==> config.mk <==
export PLATFORM = ihp-sg13g2
export DESIGN_NAME = ram_arbiter_flat
export DESIGN_NICKNAME = d
export VERILOG_FILES = /design/src/rtl/ram_arbiter_pkg.sv /design/src/rtl/ram_arbiter_if.sv /design/src/rtl/arb_starve_cnt.sv /design/src/rtl/ram_arbiter.sv /design/src/flat_wrapper.sv
export SDC_FILE = /design/constraint.sdc
export NUM_CORES = 1
export LEC_CHECK = 0
export ABC_AREA = 1
export BUFFER_PORTS_ARGS = -buffer_cell sg13g2_buf_2
export CORE_ASPECT_RATIO = 0.6
export CORE_MARGIN = 20
export CORE_UTILIZATION = 30
export CTS_BUF_LIST = sg13g2_buf_8
export DETAILED_ROUTE_END_ITERATION = 7
export PLACE_DENSITY_LB_ADDON = 0.08
export REMOVE_ABC_BUFFERS = 1
export SLEW_MARGIN = 20
export SYNTH_ARGS = -nofsm -noshare
export SYNTH_HDL_FRONTEND = slang
export SYNTH_HIERARCHICAL = 1
export SYNTH_SLANG_ARGS = --single-unit
==> constraint.sdc <==
create_clock -name clk -period 2.9 [get_ports clk]
set_clock_uncertainty 0.2 [all_clocks]
set_input_delay 0.58 -clock clk [delete_from_list [all_inputs] [get_ports clk]]
set_output_delay 0.58 -clock clk [all_outputs]
set_load 0.01 [all_outputs]
==> src/rtl/ram_arbiter_pkg.sv <==
// Shared widths, the owner encoding and the debug view of the two-master RAM arbiter.
package ram_arbiter_pkg;

    localparam int ARB_ADDR_W     = 32;
    localparam int ARB_DATA_W     = 32;
    localparam int ARB_SEL_W      = 4;
    localparam int ARB_STARVE_LIM = 4;
    localparam int STARVE_W       = 4;

    typedef enum logic [1:0] {
        OWN_NONE = 2'b00,
        OWN_M0   = 2'b01,
        OWN_M1   = 2'b10
    } owner_e;

    typedef struct packed {
        owner_e              owner;
        logic [STARVE_W-1:0] starve_cnt;
        logic                force_m1;
    } arb_dbg_t;

    function automatic owner_e owner_of(input logic g0, input logic g1);
        owner_e o;
        o = OWN_NONE;
        if (g0) begin
            o = OWN_M0;
        end else if (g1) begin
            o = OWN_M1;
        end
        return o;
    endfunction

endpackage

==> src/rtl/ram_arbiter_if.sv <==
// One master port of the RAM arbiter, seen from the master (master) or the arbiter (slave).
// Handshake: the master raises req with we/addr/sel/wdata and holds them until gnt is high in
// the same cycle; that edge issues the access. A granted read returns rdata with rvalid high for
// exactly the following cycle. Dropping req before gnt is legal and issues nothing.
interface ram_arbiter_if
    import ram_arbiter_pkg::*;
#(
    parameter int ADDR_W = ARB_ADDR_W,
    parameter int DATA_W = ARB_DATA_W,
    parameter int SEL_W  = ARB_SEL_W
) ();

    logic              req;
    logic              we;
    logic [ADDR_W-1:0] addr;
    logic [SEL_W-1:0]  sel;
    logic [DATA_W-1:0] wdata;
    logic              gnt;
    logic              stall;
    logic              rvalid;
    logic [DATA_W-1:0] rdata;

    modport master (
        output req, we, addr, sel, wdata,
        input  gnt, stall, rvalid, rdata
    );

    modport slave (
        input  req, we, addr, sel, wdata,
        output gnt, stall, rvalid, rdata
    );

endinterface

==> src/rtl/arb_starve_cnt.sv <==
// Saturating count of m0 wins taken while m1 was waiting; force_m1 hands the next
// contested slot to m1 once the count reaches the limit.
module arb_starve_cnt
    import ram_arbiter_pkg::*;
#(
    parameter int LIM = ARB_STARVE_LIM
) (
    input  logic                clk,
    input  logic                rst,
    input  logic                inc,
    input  logic                clr,
    output logic [STARVE_W-1:0] cnt,
    output logic                force_m1
);

    localparam logic [STARVE_W-1:0] LIM_C = STARVE_W'(LIM);

    logic [STARVE_W-1:0] cnt_q;
    logic [STARVE_W-1:0] cnt_d;

    // Clear wins over increment: an m1 grant or an idle m1 ends the starvation run.
    always_comb begin
        cnt_d = cnt_q;
        if (clr) begin
            cnt_d = '0;
        end else if (inc && (cnt_q != LIM_C)) begin
            cnt_d = cnt_q + STARVE_W'(1);
        end
    end

    always_ff @(posedge clk or negedge rst) begin
        if (!rst) begin
            cnt_q <= '0;
        end else begin
            cnt_q <= cnt_d;
        end
    end

    assign cnt      = cnt_q;
    assign force_m1 = (cnt_q == LIM_C);

endmodule

==> src/rtl/ram_arbiter.sv <==
// Shares the single-port data RAM between m0 (CPU data port, priority) and m1 (DMA/debug),
// issuing at most one access per cycle and returning registered read data to the winner.
module ram_arbiter
    import ram_arbiter_pkg::*;
#(
    parameter int ADDR_W     = ARB_ADDR_W,
    parameter int DATA_W     = ARB_DATA_W,
    parameter int SEL_W      = ARB_SEL_W,
    parameter int STARVE_LIM = ARB_STARVE_LIM
) (
    input  logic              clk,
    input  logic              rst,
    ram_arbiter_if.slave      m0,
    ram_arbiter_if.slave      m1,
    output logic              ram_ce,
    output logic              ram_we,
    output logic [ADDR_W-1:0] ram_addr,
    output logic [SEL_W-1:0]  ram_sel,
    output logic [DATA_W-1:0] ram_wdata,
    input  logic [DATA_W-1:0] ram_rdata,
    output arb_dbg_t          dbg
);

    logic                m0_gnt;
    logic                m1_gnt;
    logic                force_m1;
    logic [STARVE_W-1:0] starve_cnt;

    owner_e              owner_q;
    owner_e              owner_d;
    logic                m0_rvalid_q;
    logic                m0_rvalid_d;
    logic                m1_rvalid_q;
    logic                m1_rvalid_d;
    logic [DATA_W-1:0]   m0_rdata_q;
    logic [DATA_W-1:0]   m0_rdata_d;
    logic [DATA_W-1:0]   m1_rdata_q;
    logic [DATA_W-1:0]   m1_rdata_d;

    // No access is issued while reset is asserted, so nothing reaches the RAM mid-reset.
    always_comb begin
        m0_gnt = 1'b0;
        m1_gnt = 1'b0;
        if (rst) begin
            if (m0.req && m1.req) begin
                if (force_m1) begin
                    m1_gnt = 1'b1;
                end else begin
                    m0_gnt = 1'b1;
                end
            end else if (m0.req) begin
                m0_gnt = 1'b1;
            end else if (m1.req) begin
                m1_gnt = 1'b1;
            end
        end
    end

    always_comb begin
        ram_ce    = 1'b0;
        ram_we    = 1'b0;
        ram_addr  = '0;
        ram_sel   = '0;
        ram_wdata = '0;
        if (m0_gnt) begin
            ram_ce    = 1'b1;
            ram_we    = m0.we;
            ram_addr  = m0.addr;
            ram_sel   = m0.sel;
            ram_wdata = m0.wdata;
        end else if (m1_gnt) begin
            ram_ce    = 1'b1;
            ram_we    = m1.we;
            ram_addr  = m1.addr;
            ram_sel   = m1.sel;
            ram_wdata = m1.wdata;
        end
    end

    arb_starve_cnt #(
        .LIM (STARVE_LIM)
    ) u_starve_cnt (
        .clk      (clk),
        .rst      (rst),
        .inc      (m0_gnt & m1.req),
        .clr      (m1_gnt | ~m1.req),
        .cnt      (starve_cnt),
        .force_m1 (force_m1)
    );

    // rdata only moves on a read for that master; otherwise it keeps the last read value.
    always_comb begin
        owner_d     = owner_of(m0_gnt, m1_gnt);
        m0_rvalid_d = m0_gnt & ~m0.we;
        m1_rvalid_d = m1_gnt & ~m1.we;
        m0_rdata_d  = m0_rdata_q;
        m1_rdata_d  = m1_rdata_q;
        if (m0_rvalid_d) begin
            m0_rdata_d = ram_rdata;
        end
        if (m1_rvalid_d) begin
            m1_rdata_d = ram_rdata;
        end
    end

    always_ff @(posedge clk or negedge rst) begin
        if (!rst) begin
            owner_q     <= OWN_NONE;
            m0_rvalid_q <= 1'b0;
            m1_rvalid_q <= 1'b0;
            m0_rdata_q  <= '0;
            m1_rdata_q  <= '0;
        end else begin
            owner_q     <= owner_d;
            m0_rvalid_q <= m0_rvalid_d;
            m1_rvalid_q <= m1_rvalid_d;
            m0_rdata_q  <= m0_rdata_d;
            m1_rdata_q  <= m1_rdata_d;
        end
    end

    assign m0.gnt    = m0_gnt;
    assign m0.stall  = m0.req & ~m0_gnt;
    assign m0.rvalid = m0_rvalid_q;
    assign m0.rdata  = m0_rdata_q;

    assign m1.gnt    = m1_gnt;
    assign m1.stall  = m1.req & ~m1_gnt;
    assign m1.rvalid = m1_rvalid_q;
    assign m1.rdata  = m1_rdata_q;

    always_comb begin
        dbg            = '0;
        dbg.owner      = owner_q;
        dbg.starve_cnt = starve_cnt;
        dbg.force_m1   = force_m1;
    end

endmodule

==> src/flat_wrapper.sv <==
// flat-port wrapper written by rule: the top's interface ports become plain ports
module ram_arbiter_flat import ram_arbiter_pkg::*;
#(
    parameter int ADDR_W     = ARB_ADDR_W,
    parameter int DATA_W     = ARB_DATA_W,
    parameter int SEL_W      = ARB_SEL_W,
    parameter int STARVE_LIM = ARB_STARVE_LIM
)
  (clk, rst, ram_ce, ram_we, ram_addr, ram_sel, ram_wdata, ram_rdata, dbg, m0_req, m0_we, m0_addr, m0_sel, m0_wdata, m0_gnt, m0_stall, m0_rvalid, m0_rdata, m1_req, m1_we, m1_addr, m1_sel, m1_wdata, m1_gnt, m1_stall, m1_rvalid, m1_rdata);
  ram_arbiter_if #(.ADDR_W(ADDR_W), .DATA_W(DATA_W), .SEL_W(SEL_W)) m0_i ();
  ram_arbiter_if #(.ADDR_W(ADDR_W), .DATA_W(DATA_W), .SEL_W(SEL_W)) m1_i ();
  input  logic clk;
  input  logic rst;
  output logic ram_ce;
  output logic ram_we;
  output logic [ADDR_W-1:0] ram_addr;
  output logic [SEL_W-1:0] ram_sel;
  output logic [DATA_W-1:0] ram_wdata;
  input  logic [DATA_W-1:0] ram_rdata;
  output arb_dbg_t dbg;
  input wire logic [$bits(m0_i.req)-1:0] m0_req;
  input wire logic [$bits(m0_i.we)-1:0] m0_we;
  input wire logic [$bits(m0_i.addr)-1:0] m0_addr;
  input wire logic [$bits(m0_i.sel)-1:0] m0_sel;
  input wire logic [$bits(m0_i.wdata)-1:0] m0_wdata;
  output wire logic [$bits(m0_i.gnt)-1:0] m0_gnt;
  output wire logic [$bits(m0_i.stall)-1:0] m0_stall;
  output wire logic [$bits(m0_i.rvalid)-1:0] m0_rvalid;
  output wire logic [$bits(m0_i.rdata)-1:0] m0_rdata;
  input wire logic [$bits(m1_i.req)-1:0] m1_req;
  input wire logic [$bits(m1_i.we)-1:0] m1_we;
  input wire logic [$bits(m1_i.addr)-1:0] m1_addr;
  input wire logic [$bits(m1_i.sel)-1:0] m1_sel;
  input wire logic [$bits(m1_i.wdata)-1:0] m1_wdata;
  output wire logic [$bits(m1_i.gnt)-1:0] m1_gnt;
  output wire logic [$bits(m1_i.stall)-1:0] m1_stall;
  output wire logic [$bits(m1_i.rvalid)-1:0] m1_rvalid;
  output wire logic [$bits(m1_i.rdata)-1:0] m1_rdata;
  assign m0_i.req = m0_req;
  assign m0_i.we = m0_we;
  assign m0_i.addr = m0_addr;
  assign m0_i.sel = m0_sel;
  assign m0_i.wdata = m0_wdata;
  assign m0_gnt = m0_i.gnt;
  assign m0_stall = m0_i.stall;
  assign m0_rvalid = m0_i.rvalid;
  assign m0_rdata = m0_i.rdata;
  assign m1_i.req = m1_req;
  assign m1_i.we = m1_we;
  assign m1_i.addr = m1_addr;
  assign m1_i.sel = m1_sel;
  assign m1_i.wdata = m1_wdata;
  assign m1_gnt = m1_i.gnt;
  assign m1_stall = m1_i.stall;
  assign m1_rvalid = m1_i.rvalid;
  assign m1_rdata = m1_i.rdata;
  ram_arbiter #(.ADDR_W(ADDR_W), .DATA_W(DATA_W), .SEL_W(SEL_W), .STARVE_LIM(STARVE_LIM)) u_core (.clk(clk), .rst(rst), .m0(m0_i), .m1(m1_i), .ram_ce(ram_ce), .ram_we(ram_we), .ram_addr(ram_addr), .ram_sel(ram_sel), .ram_wdata(ram_wdata), .ram_rdata(ram_rdata), .dbg(dbg));
endmodule
==> ihp-sg13g2_excerpts/config.mk <==
# Some lines of ihp-sg13g2/config.mk
# A value set with ?= is a default, which the design's own settings replace.
export DONT_USE_CELLS += \
sg13g2_lgcp_1 \
sg13g2_sighold \
sg13g2_slgcp_1 \
sg13g2_dfrbp_2
export CORE_MARGIN ?= 17.5
export PLACE_DENSITY ?= 0.65
export MIN_ROUTING_LAYER    ?= Metal2
export MAX_ROUTING_LAYER    ?= Metal5
==> ihp-sg13g2_excerpts/tech.lef <==
# Some lines of ihp-sg13g2/lef/sg13g2_tech.lef
LAYER Metal1
  TYPE ROUTING ;
  DIRECTION HORIZONTAL ;
  PITCH 0.42 ;
  WIDTH 0.16 ;
END Metal1
LAYER Metal2
  TYPE ROUTING ;
  DIRECTION VERTICAL ;
  PITCH 0.48 ;
  WIDTH 0.20 ;
END Metal2
LAYER Metal3
  TYPE ROUTING ;
  DIRECTION HORIZONTAL ;
  PITCH 0.42 ;
  WIDTH 0.20 ;
END Metal3
LAYER Metal4
  TYPE ROUTING ;
  DIRECTION VERTICAL ;
  PITCH 0.48 ;
  WIDTH 0.20 ;
END Metal4
LAYER Metal5
  TYPE ROUTING ;
  DIRECTION HORIZONTAL ;
  PITCH 0.42 ;
  WIDTH 0.20 ;
END Metal5
# Some lines of ihp-sg13g2/lef/sg13g2_stdcell.lef
SITE CoreSite
  CLASS CORE ;
  SIZE 0.48 BY 3.78 ;
END CoreSite
==> ihp-sg13g2_excerpts/setRC.tcl <==
# Some lines of ihp-sg13g2/setRC.tcl
# kohm/um and pF/um, for estimates until the routed wires are extracted.
set_layer_rc -layer Metal2 -resistance 2.53519E-03 -capacitance 1.69121E-04
set_layer_rc -layer Metal3 -resistance 1.54329E-03 -capacitance 1.82832E-04
set_layer_rc -layer Metal4 -resistance 6.31424E-04 -capacitance 1.66454E-04
set_layer_rc -layer Metal5 -resistance 6.84051E-04 -capacitance 8.57431E-05
set_wire_rc -signal -resistance 2.07259E-03 -capacitance 1.73072E-04
set_wire_rc -clock -resistance 2.48603E-03 -capacitance 1.44812E-04
==> ihp-sg13g2_excerpts/cells.lib <==
/* Excerpt of the cell library that the flow read, with its values unchanged. It holds, for a
   selection of cell families, the type with the most instances after synthesis (run 1). Some cells
   of the worst setup path after layout (run 1) are included. Some of that path's arcs have their
   delay table, with only the index points near the path's slews and loads. Where several tables fit
   an arc's edges, the slowest sets its delay; tables that set no delay on this path are left out.
   Other cells, attributes and tables are omitted. */
/* ihp-sg13g2/lib/sg13g2_stdcell_typ_1p20V_25C.lib */
library (sg13g2_stdcell_typ_1p20V_25C) {
  delay_model : table_lookup;
  capacitive_load_unit (1,pf);
  leakage_power_unit : "1pW";
  time_unit : "1ns";
  voltage_unit : "1V";
  nom_temperature : 25;
  nom_voltage : 1.2;
  operating_conditions (sg13g2_stdcell_typ_1p20V_25C) {
    process : 1;
    temperature : 25;
    voltage : 1.2;
  }
  lu_table_template (TIMING_DELAY_7x7ds1) {
    variable_1 : input_net_transition;
    variable_2 : total_output_net_capacitance;
  }
  cell (sg13g2_buf_1) {
    area : 7.2576;
    pin (X) {
      direction : "output";
      function : "A";
      timing () {
        related_pin : "A";
        timing_sense : positive_unate;
        timing_type : combinational;
        cell_rise (TIMING_DELAY_7x7ds1) {
          index_1 ("0.0186, 0.0966, 0.174, 0.3294");
          index_2 ("0.0234, 0.039, 0.0648, 0.108");
          values ( \
            "0.115315, 0.158891, 0.230819, 0.350969", \
            "0.149228, 0.192875, 0.26469, 0.385024", \
            "0.170779, 0.214343, 0.286279, 0.406452", \
            "0.202704, 0.246186, 0.317797, 0.437829" \
          );
        }
      }
    }
    pin (A) {
      direction : "input";
      capacitance : 0.00226339;
    }
  }
  cell (sg13g2_buf_2) {
    area : 9.072;
    pin (X) {
      direction : "output";
      function : "A";
      timing () {
        related_pin : "A";
        timing_sense : positive_unate;
        timing_type : combinational;
        cell_rise (TIMING_DELAY_7x7ds1) {
          index_1 ("0.0966, 0.174");
          index_2 ("0.001, 0.0468, 0.078");
          values ( \
            "0.0935084, 0.164723, 0.20844", \
            "0.117733, 0.190429, 0.234213" \
          );
        }
      }
    }
    pin (A) {
      direction : "input";
      capacitance : 0.00261926;
    }
  }
  cell (sg13g2_dfrbpq_1) {
    area : 48.9888;
    cell_leakage_power : 510.516;
    pin (Q) {
      direction : "output";
      function : "IQ";
      timing () {
        related_pin : "CLK";
        timing_sense : non_unate;
        timing_type : rising_edge;
        cell_fall (TIMING_DELAY_7x7ds1) {
          index_1 ("0.0186, 0.0966");
          index_2 ("0.001, 0.0234, 0.039, 0.0648");
          values ( \
            "0.154285, 0.209118, 0.243731, 0.300859", \
            "0.191894, 0.246853, 0.281603, 0.338701" \
          );
        }
      }
    }
    pin (CLK) {
      direction : "input";
      capacitance : 0.00276968;
    }
    pin (D) {
      direction : "input";
      capacitance : 0.00141962;
    }
    pin (RESET_B) {
      direction : "input";
      capacitance : 0.00508666;
    }
    ff (IQ,IQN) {
      clear : "RESET_B'";
      clocked_on : "CLK";
      next_state : "D";
    }
  }
  cell (sg13g2_inv_1) {
    area : 5.4432;
    cell_leakage_power : 63.0032;
    pin (Y) {
      direction : "output";
      function : "!(A)";
    }
    pin (A) {
      direction : "input";
      capacitance : 0.00286745;
    }
  }
  cell (sg13g2_nand2_2) {
    area : 10.8864;
    cell_leakage_power : 160.595;
    pin (Y) {
      direction : "output";
      function : "!(A*B)";
      timing () {
        related_pin : "A";
        timing_sense : negative_unate;
        timing_type : combinational;
        cell_fall (TIMING_DELAY_7x7ds1) {
          index_1 ("0.174, 0.3294");
          index_2 ("0.001, 0.0468");
          values ( \
            "0.0604594, 0.205843", \
            "0.0763355, 0.262417" \
          );
        }
      }
    }
    pin (A) {
      direction : "input";
      capacitance : 0.00559162;
    }
    pin (B) {
      direction : "input";
      capacitance : 0.00571313;
    }
  }
  cell (sg13g2_nor2_1) {
    area : 7.2576;
    pin (Y) {
      direction : "output";
      function : "!(A+B)";
      timing () {
        related_pin : "A";
        timing_sense : negative_unate;
        timing_type : combinational;
        cell_fall (TIMING_DELAY_7x7ds1) {
          index_1 ("0.0966, 0.174, 0.3294");
          index_2 ("0.001, 0.0234");
          values ( \
            "0.0514367, 0.123247", \
            "0.0665129, 0.158645", \
            "0.0866908, 0.21205" \
          );
        }
      }
    }
    pin (A) {
      direction : "input";
      capacitance : 0.00304068;
    }
    pin (B) {
      direction : "input";
      capacitance : 0.00291906;
    }
  }
  cell (sg13g2_o21ai_1) {
    area : 9.072;
    cell_leakage_power : 126.64;
    pin (Y) {
      direction : "output";
      function : "!((A1+A2)*B1)";
      timing () {
        related_pin : "B1";
        timing_sense : negative_unate;
        timing_type : combinational;
        when : "(!A1 * A2)";
        cell_rise (TIMING_DELAY_7x7ds1) {
          index_1 ("0.0186, 0.0966");
          index_2 ("0.001, 0.0234, 0.039");
          values ( \
            "0.0262113, 0.103863, 0.156151", \
            "0.049992, 0.147256, 0.200681" \
          );
        }
      }
    }
    pin (A1) {
      direction : "input";
      capacitance : 0.00337155;
    }
    pin (A2) {
      direction : "input";
      capacitance : 0.0033406;
    }
    pin (B1) {
      direction : "input";
      capacitance : 0.00320963;
    }
  }
}
### Use of the excerpt's cells after synthesis (run 1)

Instances and area
* nand2_2: number 112, area of all instances 1219.3 µm²
* inv_1: number 78, area of all instances 424.6 µm²
* dfrbpq_1: number 72, area of all instances 3527.2 µm²
* o21ai_1: number 71, area of all instances 644.1 µm²
* buf_2: number 10, area of all instances 90.7 µm²
* nor2_1: number 5, area of all instances 36.3 µm²
* buf_1: number 3, area of all instances 21.8 µm²
* other types (15): number 202, area of all instances 2300.7 µm²
* total: number 553, area of all instances 8264.6 µm²

### Cell delays on the worst setup path of the routed design (run 1)

Loads are pin plus wire capacitance. Wire resistance can move a delay away from a plain table lookup.

* kind: register to output
* launch clock arrival: 0.2236 ns

Arc by arc
* dfrbpq_1: pins CLK to Q, edges rise to fall, wire delay to the input 0.0000 ns, input slew 0.0285 ns, load 0.0336 pF, arc delay 0.2363 ns
* nor4_2: pins B to Y, edges fall to rise, wire delay to the input 0.0004 ns, input slew 0.1082 ns, load 0.0304 pF, arc delay 0.3118 ns
* nor2_1: pins A to Y, edges rise to fall, wire delay to the input 0.0008 ns, input slew 0.3039 ns, load 0.0063 pF, arc delay 0.1116 ns
* nor2_2: pins B to Y, edges fall to rise, wire delay to the input 0.0001 ns, input slew 0.0767 ns, load 0.0477 pF, arc delay 0.1959 ns
* buf_8: pins A to X, edges rise to rise, wire delay to the input 0.0003 ns, input slew 0.2096 ns, load 0.0118 pF, arc delay 0.1309 ns
* buf_1: pins A to X, edges rise to rise, wire delay to the input 0.0000 ns, input slew 0.0289 ns, load 0.0391 pF, arc delay 0.1635 ns
* buf_1: pins A to X, edges rise to rise, wire delay to the input 0.0004 ns, input slew 0.1645 ns, load 0.0427 pF, arc delay 0.2217 ns
* nand2_2: pins A to Y, edges rise to fall, wire delay to the input 0.0002 ns, input slew 0.1793 ns, load 0.0042 pF, arc delay 0.0713 ns
* o21ai_1: pins B1 to Y, edges fall to rise, wire delay to the input 0.0000 ns, input slew 0.0514 ns, load 0.0062 pF, arc delay 0.0562 ns
* buf_2: pins A to X, edges rise to rise, wire delay to the input 0.0001 ns, input slew 0.1045 ns, load 0.0153 pF, arc delay 0.1181 ns

* arrival: 1.8434 ns
* required time: 2.1200 ns
* setup slack: 0.2766 ns

==> results of run 1 <==
-- logic make-up (layout without fill, tap and decap cells) --
group,Yosys count,after routing,synth area share [%]
simple gates,285,285,32.5
compound gates,73,73,8.01
flops,72,72,42.7
buf+inv,123,499,16.8
-- state kept, by name, summed over array words and instances (netlist names) --
register	count
u_core/u_starve_cnt/cnt	4
u_core/m0.rdata	32
u_core/m1.rvalid	1
u_core/m0.rvalid	1
u_core/m1.rdata	32
u_core/owner_q	2
-- routing by layer --
metal	wire length [um]	part of all wire (%)	global-route usage (%)
Metal5	0	0	0
Metal4	613	2.1	0.123
Metal3	11300	39	12.9
Metal2	17000	59	23.5
-- stage by stage --
step	setup TNS [ns]	instance area (sq um)	hold WS (ns)	power (mW)
after floorplan	-33.59	7320	0.0917	1.79
after CTS	0	11300	0.0863	2.86
after detailed placement	0	10800	0.0772	2.14
after global routing	0	11300	0.0953	2.95
final	0	11300	0.0834	2.84
after global placement	0	10800	0.0742	2.13
-- path summary, 6_finish.rpt --
path                                            start             endpoint
max                        u_core/u_starve_cnt/cnt[0]         ram_wdata[8]
min                               u_core/m1.rdata[15]  u_core/m1.rdata[15]
max in group asynchronous                         rst   u_core/m1.rdata[5]
min reg2reg                       u_core/m1.rdata[15]  u_core/m1.rdata[15]
min in group asynchronous                         rst  u_core/m0.rdata[23]
max reg2reg                u_core/u_starve_cnt/cnt[0]   u_core/m1.rdata[8]
-- power by group --
group	total [mW]	internal (mW)	switching [mW]
Sequential	1.59	1.54	0.0591
Clock	0.725	0.434	0.290
Combinational	0.520	0.245	0.275
Total	2.84	2.21	0.623
-- cell usage after synthesis (all sizes together) --
| library cell | instances |
|---|---|
| nor2b | 3 |
| dfrbpq | 72 |
| nand2 | 206 |
| nor2 | 6 |
| nand4 | 32 |
| a21oi | 2 |
| nor4 | 1 |
| nor3 | 1 |
| inv | 81 |
| o21ai | 71 |
| nand3 | 35 |
| nand2b | 1 |
| buf | 42 |
-- tightest hold or removal path, delay by kind of cell, from the launching register on --
family / cells / cell delay, ns
and+or+nand+nor: 2 / 0.08
DFF: 1 / 0.17
-- area by class of cell --
cell class / instances / area (sq um) / share of cell area, %
sequential: 72 / 3530 / 31.3
timing repair buffer: 393 / 3490 / 30.9
multi-input combinational: 358 / 3360 / 29.8
inverter: 81 / 450 / 3.99
clock buffer: 17 / 401 / 3.56
clock inverter: 8 / 43.5 / 0.387
-- what timing repair did --
item / in CTS / in global routing
hold buffers: 0 / 0
setup endpoints to repair: 1 / 0
gates resized for setup: 1 / 0
==> results.toml, run 1 <==
[outcome]
status = "finished with violations"
violations = "max-fanout violations"

[synth]
synth.area.top_cells = "dfrbpq_1, nand2_2, nand2_1"
yosysTopAreaCell = "dfrbpq_1"
yosysTopAreaCellShare_pct = 42.7
syn_inst = 553
ys_warn_count = 5
ys_seq_area_share_pct = 42.7
netlist_area_sq_um = 8260
ys_types = 22
ys_ff_latch = 72
synth.avg_cell_area_sq_um = 14.9

[critical_path]
critical_path_required_ns = 2.12
cp_common_cell = "buf_1"
path_depth = 9
crit_arrival_ns = 1.84
cp_slowest_cell = "nor4_2"
endpoint_kind = "output pin"
startpoint_type = "flip-flop"
critPathMaxFanout = 8
r2r_slack_ns = 0.98
slowest_delay_ns = 0.31
path_class = "reg2out"
reg2reg_depth = 8
path_buf_inv = 4
cp_top_family = "simple AND/OR/NAND/NOR gates"
cp_cell_sequence = "nor4_2 -> nor2_1 -> nor2_2 -> buf_8 -> buf_1 -> buf_1 -> nand2_2 -> o21ai_1 -> buf_2"

[layout]
utilization_pct = 42.2
n_fill_cell = 1783
num_antenna_cells = 0
final_cell_mix = "buf_2, nand2_2, nand2_1, inv_1, dfrbpq_1"
drive_above_1_share_pct = 50.3
layout.nets = 1097
finalNonFillerCells = 929
final_common_cell = "buf_2"
syn_to_final_growth_pct = 36.3

[power_and_ir_drop]
leakagePower_nw = 1020
peakVddDrop_uv = 8390
power_density_nw_per_um2 = 252

[floorplan]
dieHeight_um = 169
num_tap_cells = 0
die_w_um = 254
rows = 33
core_sq_um = 26700
io_pins = 321
initial_core_util_pct = 30.9
die_area_sq_um = 42900

[routing]
wl_per_cell_um = 31.1
routed_via_density = 5.24
drtIter0Drc = 214
first_pass_iters = 4
drt-total-wl_mm = 28.9
vias = 4867
ant_nets = 0
remaining_drc_errors = 0

[place]
dp_slack_ns = 0.260
gp_congestion = 0.548
dp_hpwl_mm = 25.2
numPortBuffers = 320
dp_cells = 904

[global_routing]
grt_max_degree = 17
antenna_found_initial = 0
gr-total-overflow = 0
grt_pass1_wl_mm = 41.6
grt_usage_pct = 8.83
grt_pass1_vias = 5180

[sta]
drv_fanout = 1
rsz0062_at_grt = "false"
hold_viol = 0
min_period_ns = 2.62
fin_ws_ns = 0.277
fmax_mhz = 381
worst_pin_slew_ns = 0.338
setup-violations-final = 0
fin_crit_sh_pct = 90.5
slew_violations = 0
max_slew_margin_pct = 86.5

[clocking]
clockRootBuffer = "buf_8"
cts_buffers = 17
cts.sinks = 72
clock_path_buffers = 2
clock_latency_ns = 0.23
cts_tree = "done"
htree_levels = 4
postCtsSetupRepairBufs = 0
clk_pin_slew_ns = 0.03

[hold_path]
min_path_cells = 2
hold_path_class = "reg2reg"

[job]
maxCapViolCount = 0
No activity file was read; power rests on OpenSTA's default activity.
==> inputs of run 2 (changes only) <==
--- a/config.mk
+++ b/config.mk
@@ -6,13 +6,14 @@
 export NUM_CORES = 1
 export LEC_CHECK = 0
 export ABC_AREA = 1
-export BUFFER_PORTS_ARGS = -buffer_cell sg13g2_buf_2
 export CORE_ASPECT_RATIO = 0.6
 export CORE_MARGIN = 20
 export CORE_UTILIZATION = 30
 export CTS_BUF_LIST = sg13g2_buf_8
 export DETAILED_ROUTE_END_ITERATION = 7
+export DONT_BUFFER_PORTS = 1
 export PLACE_DENSITY_LB_ADDON = 0.08
+export RECOVER_POWER = 50
 export REMOVE_ABC_BUFFERS = 1
 export SLEW_MARGIN = 20
 export SYNTH_ARGS = -nofsm -noshare
==> results.toml, run 2 (synthesized netlist as in run 1, its figures left out) <==
[critical_path]
cp_top_family = "buffers and inverters"
crit_arrival_ns = 1.78
reg2reg_depth = 11
path_buf_inv = 4
critical_path_required_ns = 2.12
critPathMaxFanout = 8
worstReg2RegStart = "u_core/u_starve_cnt/cnt[0]"
r2r_slack_ns = 0.83
cp_common_cell = "buf_1"
endpoint_kind = "output pin"
path_class = "reg2out"
crit_start = "u_core/u_starve_cnt/cnt[0]"
startpoint_type = "flip-flop"
timing.rr.end = "u_core/u_starve_cnt/cnt[0]"
slowest_delay_ns = 0.25
cp_cell_sequence = "nor4_1 -> buf_1 -> nor2_1 -> nor2_2 -> buf_2 -> buf_8 -> buf_1 -> nand2_2 -> o21ai_1"
cp_slowest_cell = "dfrbpq_1"

[global_routing]
antenna_found_initial = 0
gr-total-overflow = 0
grt_usage_pct = 7.62
grt_pass1_vias = 3805
grt_pass1_wl_mm = 35.1
grt_max_degree = 75

[sta]
slew_violations = 0
timing.hold.ws_ns = 0.119
rsz0062_at_grt = "false"
setup-violations-final = 0
fmax_mhz = 391
finalSetupTns_ns = 0
fin_crit_sh_pct = 88.1
min_period_ns = 2.56
max_slew_margin_pct = 80.1
fin_ws_ns = 0.344
hold_viol = 0
worst_pin_slew_ns = 0.498
drv_fanout = 1

[floorplan]
die_area_sq_um = 42900
initial_core_util_pct = 30.9
rows = 33
io_pins = 321
dieHeight_um = 169
core_sq_um = 26700
num_tap_cells = 0
die_w_um = 254

[power_and_ir_drop]
p_clk_share_pct = 27.9
switching_power_uw = 543
intPower_mw = 2.05
power_density_nw_per_um2 = 316
combPwrFrac_pct = 8.2
leakagePower_nw = 1180
seq_power_share_pct = 63.9
fin_total_pwr_mw = 2.59
p_sw_share_pct = 20.9
peakVddDrop_uv = 2760

[place]
dp_cells = 569
gp_congestion = 0.564
dpl_cell_area_sq_um = 7760
dp_slack_ns = 0.419
dp_hpwl_mm = 21.0
numPortBuffers = 0

[hold_path]
hold_path_end = "u_core/m1.rdata[26]"
min_path_cells = 2
hold_path_class = "reg2reg"
hold_start = "u_core/m1.rdata[26]"

[clocking]
cts_tree = "done"
clockRootBuffer = "buf_8"
cts.sinks = 72
clock_path_buffers = 2
cts_hold_buf = 0
clk_pin_slew_ns = 0.03
htree_levels = 4
cts_resized = 0
clock_latency_ns = 0.22
cts_buffers = 17
postCtsSetupRepairBufs = 0

[routing]
first_pass_iters = 4
vias = 3716
ant_nets = 0
wl_per_cell_um = 42.2
routed_via_density = 6.26
remaining_drc_errors = 0
drt-total-wl_mm = 25.0
drtIter0Drc = 165

[outcome]
violations = "max-fanout violations"
status = "finished with violations"

[layout]
drive_above_1_share_pct = 23.2
num_antenna_cells = 0
stdcell_area_sq_um = 8210
final_cell_mix = "nand2_2, nand2_1, inv_1, dfrbpq_1, o21ai_1"
final_common_cell = "nand2_2"
layout.nets = 762
n_fill_cell = 1845
utilization_pct = 30.7
syn_to_final_growth_pct = -0.703
finalNonFillerCells = 594

[job]
maxCapViolCount = 0
-- run 2: cell count changes in the layout (fill, tap and decap cells not counted) --
cell / delta
buf_2: -326
buf_1: -7
buf_4: -1
buf_8: -1
nor4_1: +1
nor4_2: -1
-- run 2: how the worst max path moves through the flow --
stage               endpoint  slack (ns)  cells past startpoint
3_5_place_dp   ram_wdata[23]        0.42                      7
5_1_grt        ram_wdata[23]        0.13                     10
2_1_floorplan       m1_stall       -0.45                      4
6_report       ram_wdata[23]        0.34                      9
4_1_cts        ram_wdata[23]        0.31                      9
3_3_place_gp    ram_wdata[3]        0.57                      7
-- run 2: final cells by class --
cell class	instances	area (sq um)	share of cell area [%]
Clock inverter	8	43.5	0.531
Sequential cell	72	3530	43.0
Clock buffer	17	401	4.89
Inverter	81	450	5.48
Multi-Input combinational cell	358	3350	40.8
Timing Repair Buffer	58	439	5.35
-- run 2: layer usage --
layer	GRT usage (%)	up-vias	wire length (um)
Metal1	-	1871	-
Metal2	19.8	1794	14300
Metal5	0	-	0
Metal4	0	0	339
Metal3	11.7	51	10400
-- run 2: worst reg2reg max path: stages (launching register included) --
cell and delay, ns:
dfrbpq_1 0.25, nor4_1 0.23, buf_1 0.17, nor2_1 0.07
nor2_2 0.15, buf_1 0.23, buf_1 0.24, nor2_1 0.15
inv_1 0.10, a21oi_1 0.05, o21ai_1 0.05, nor2_1 0.05
-- run 2: power by group through the flow --
stage	Combinational [mW]	Sequential, mW	Clock (mW)
final	0.213	1.66	0.723
after global routing	0.243	1.68	0.788
after CTS	0.216	1.67	0.747
after detailed placement	0.216	1.68	0
after global placement	0.211	1.68	0
after floorplan	0.167	1.63	0
==> inputs of run 3 (changes only) <==
--- a/config.mk
+++ b/config.mk
@@ -15,6 +15,7 @@
 export PLACE_DENSITY_LB_ADDON = 0.08
 export RECOVER_POWER = 50
 export REMOVE_ABC_BUFFERS = 1
+export SETUP_SLACK_MARGIN = 0.5
 export SLEW_MARGIN = 20
 export SYNTH_ARGS = -nofsm -noshare
 export SYNTH_HDL_FRONTEND = slang
==> results.toml, run 3 (synthesized netlist as in run 1, its figures left out) <==
[power_and_ir_drop]
leakagePower_nw = 1180
power_density_nw_per_um2 = 314
peakVddDrop_uv = 2790
fin_total_pwr_mw = 2.60

[routing]
top_layer = "Metal4"
vias = 3711
drt-total-wl_mm = 25.1
ant_nets = 0
drt-metal2-wl_mm = 14.2
routed_via_density = 6.24
wl_metal4_um = 399
drtIter0Drc = 176
dr_wl_metal3_mm = 10.5
remaining_drc_errors = 0
wl_per_cell_um = 42.2
first_pass_iters = 4

[sta]
setup-violations-final = 0
hold_viol = 0
worst_pin_slew_ns = 0.501
max_slew_margin_pct = 80.0
rsz0062_at_grt = "false"
min_period_ns = 2.30
fin_crit_sh_pct = 79.2
slew_violations = 0
fmax_mhz = 435
drv_fanout = 1

[global_routing]
grt_max_degree = 75
antenna_found_initial = 0
gr-total-overflow = 0
grt_pass1_wl_mm = 35.3
grt_pass1_vias = 3814
grt_usage_pct = 7.65

[critical_path]
cp_slowest_cell = "dfrbpq_1"
critPathMaxFanout = 8
path_buf_inv = 5
path_depth = 9
worstReg2RegStart = "u_core/u_starve_cnt/cnt[0]"
cp_top_family = "buffers and inverters"
r2r_slack_ns = 0.97
cp_common_cell = "nand2_2"
crit_arrival_ns = 1.52
path_class = "reg2out"
timing.rr.end = "u_core/m0.rdata[27]"
critical_path_required_ns = 2.12
startpoint_type = "flip-flop"
reg2reg_depth = 8
slowest_delay_ns = 0.26
cp_cell_sequence = "inv_1 -> nor4_2 -> buf_2 -> nand2_2 -> nand2_2 -> buf_4 -> buf_1 -> inv_2 -> nor2_1"
endpoint_kind = "output pin"

[floorplan]
num_tap_cells = 0
rows = 33
die_area_sq_um = 42900
die_w_um = 254
io_pins = 321
initial_core_util_pct = 30.9
dieHeight_um = 169
core_sq_um = 26700

[hold_path]
hold_path_end = "u_core/m1.rdata[26]"
hold_start = "u_core/m1.rdata[26]"
min_path_cells = 2
hold_path_class = "reg2reg"

[layout]
n_fill_cell = 1843
layout.nets = 763
syn_to_final_growth_pct = -0.0658
final_cell_mix = "nand2_2, nand2_1, inv_1, dfrbpq_1, o21ai_1"
num_antenna_cells = 0
final-seq-area_sq_um = 3530
multi_input_area_sq_um = 3360
drive_above_1_share_pct = 25.4
final_common_cell = "nand2_2"
finalNonFillerCells = 595

[clocking]
clockRootBuffer = "buf_8"
clk_pin_slew_ns = 0.03
cts_hold_buf = 0
clock_latency_ns = 0.22
htree_levels = 4
cts_tree = "done"
cts.sinks = 72
clock_path_buffers = 2
cts_buffers = 17

[place]
numPortBuffers = 0
gp_congestion = 0.564
dp_hpwl_mm = 21.0
dp_cells = 569

[outcome]
status = "finished with violations"
violations = "max-fanout violations"

[job]
maxCapViolCount = 0
-- run 3: cell types whose count changed in the layout (fill, tap and decap cells not counted), sizes merged --
cell  before  now
buf       75   76
-- run 3: worst max-delay path by stage --
stage	slack (ns)	to	startpoint
floorplan	-0.45	m1_stall	u_core/u_starve_cnt/cnt[0]
CTS	0.53	m0_stall	u_core/u_starve_cnt/cnt[2]
global route	0.43	m0_stall	u_core/u_starve_cnt/cnt[2]
global placement	0.57	ram_wdata[3]	rst
finish	0.60	m0_stall	u_core/u_starve_cnt/cnt[2]
detailed placement	0.42	ram_wdata[23]	rst
-- run 3: what timing repair did --
action	in CTS	in global routing
setup buffers	1	0
resized for setup	13	6
setup endpoints to repair	59	44
pin swaps	1	0
hold endpoints to repair	0	0
-- run 3: tightest hold or removal path, cell delays in order, from the launching register on --
cell      delay [ns]
dfrbpq_1        0.20
nand2_1         0.05
nand2_1         0.04
-- run 3: stage by stage --
step | utilization (%) | setup WS [ns] | hold slack [ns] | setup TNS [ns] | cell area (sq um)
6_report | 30.9 | 0.602 | 0.118 | 0 | 8260
2_1_floorplan | - | -0.452 | 0.0917 | -33.59 | 7320
3_5_place_dp | 29.1 | 0.419 | 0.120 | 0 | 7760
3_3_place_gp | 29.1 | 0.574 | 0.117 | 0 | 7760
4_1_cts | 30.9 | 0.533 | 0.130 | 0 | 8250
5_1_grt | 30.9 | 0.435 | 0.140 | 0 | 8260
-- run 3: report_power, final --
| group | internal, mW | switching [mW] |
|---|---|---|
| clock | 0.434 | 0.288 |
| sequential | 1.54 | 0.120 |
| combinational | 0.0807 | 0.135 |
| total | 2.05 | 0.544 |
-- run 3: final cells by class --
type | count | area share [%]
clock buffers | 17 | 4.86
inverters | 81 | 5.45
flip-flops and latches | 72 | 42.7
clock inverters | 8 | 0.527
multi-input cells | 358 | 40.7
repair buffers | 59 | 5.78
-- run 3: routing by layer --
layer	vias to the layer above	GRT usage, %
Metal4	0	0
Metal2	1786	19.8
Metal3	53	11.7
Metal1	1872	-
Metal5	-	0
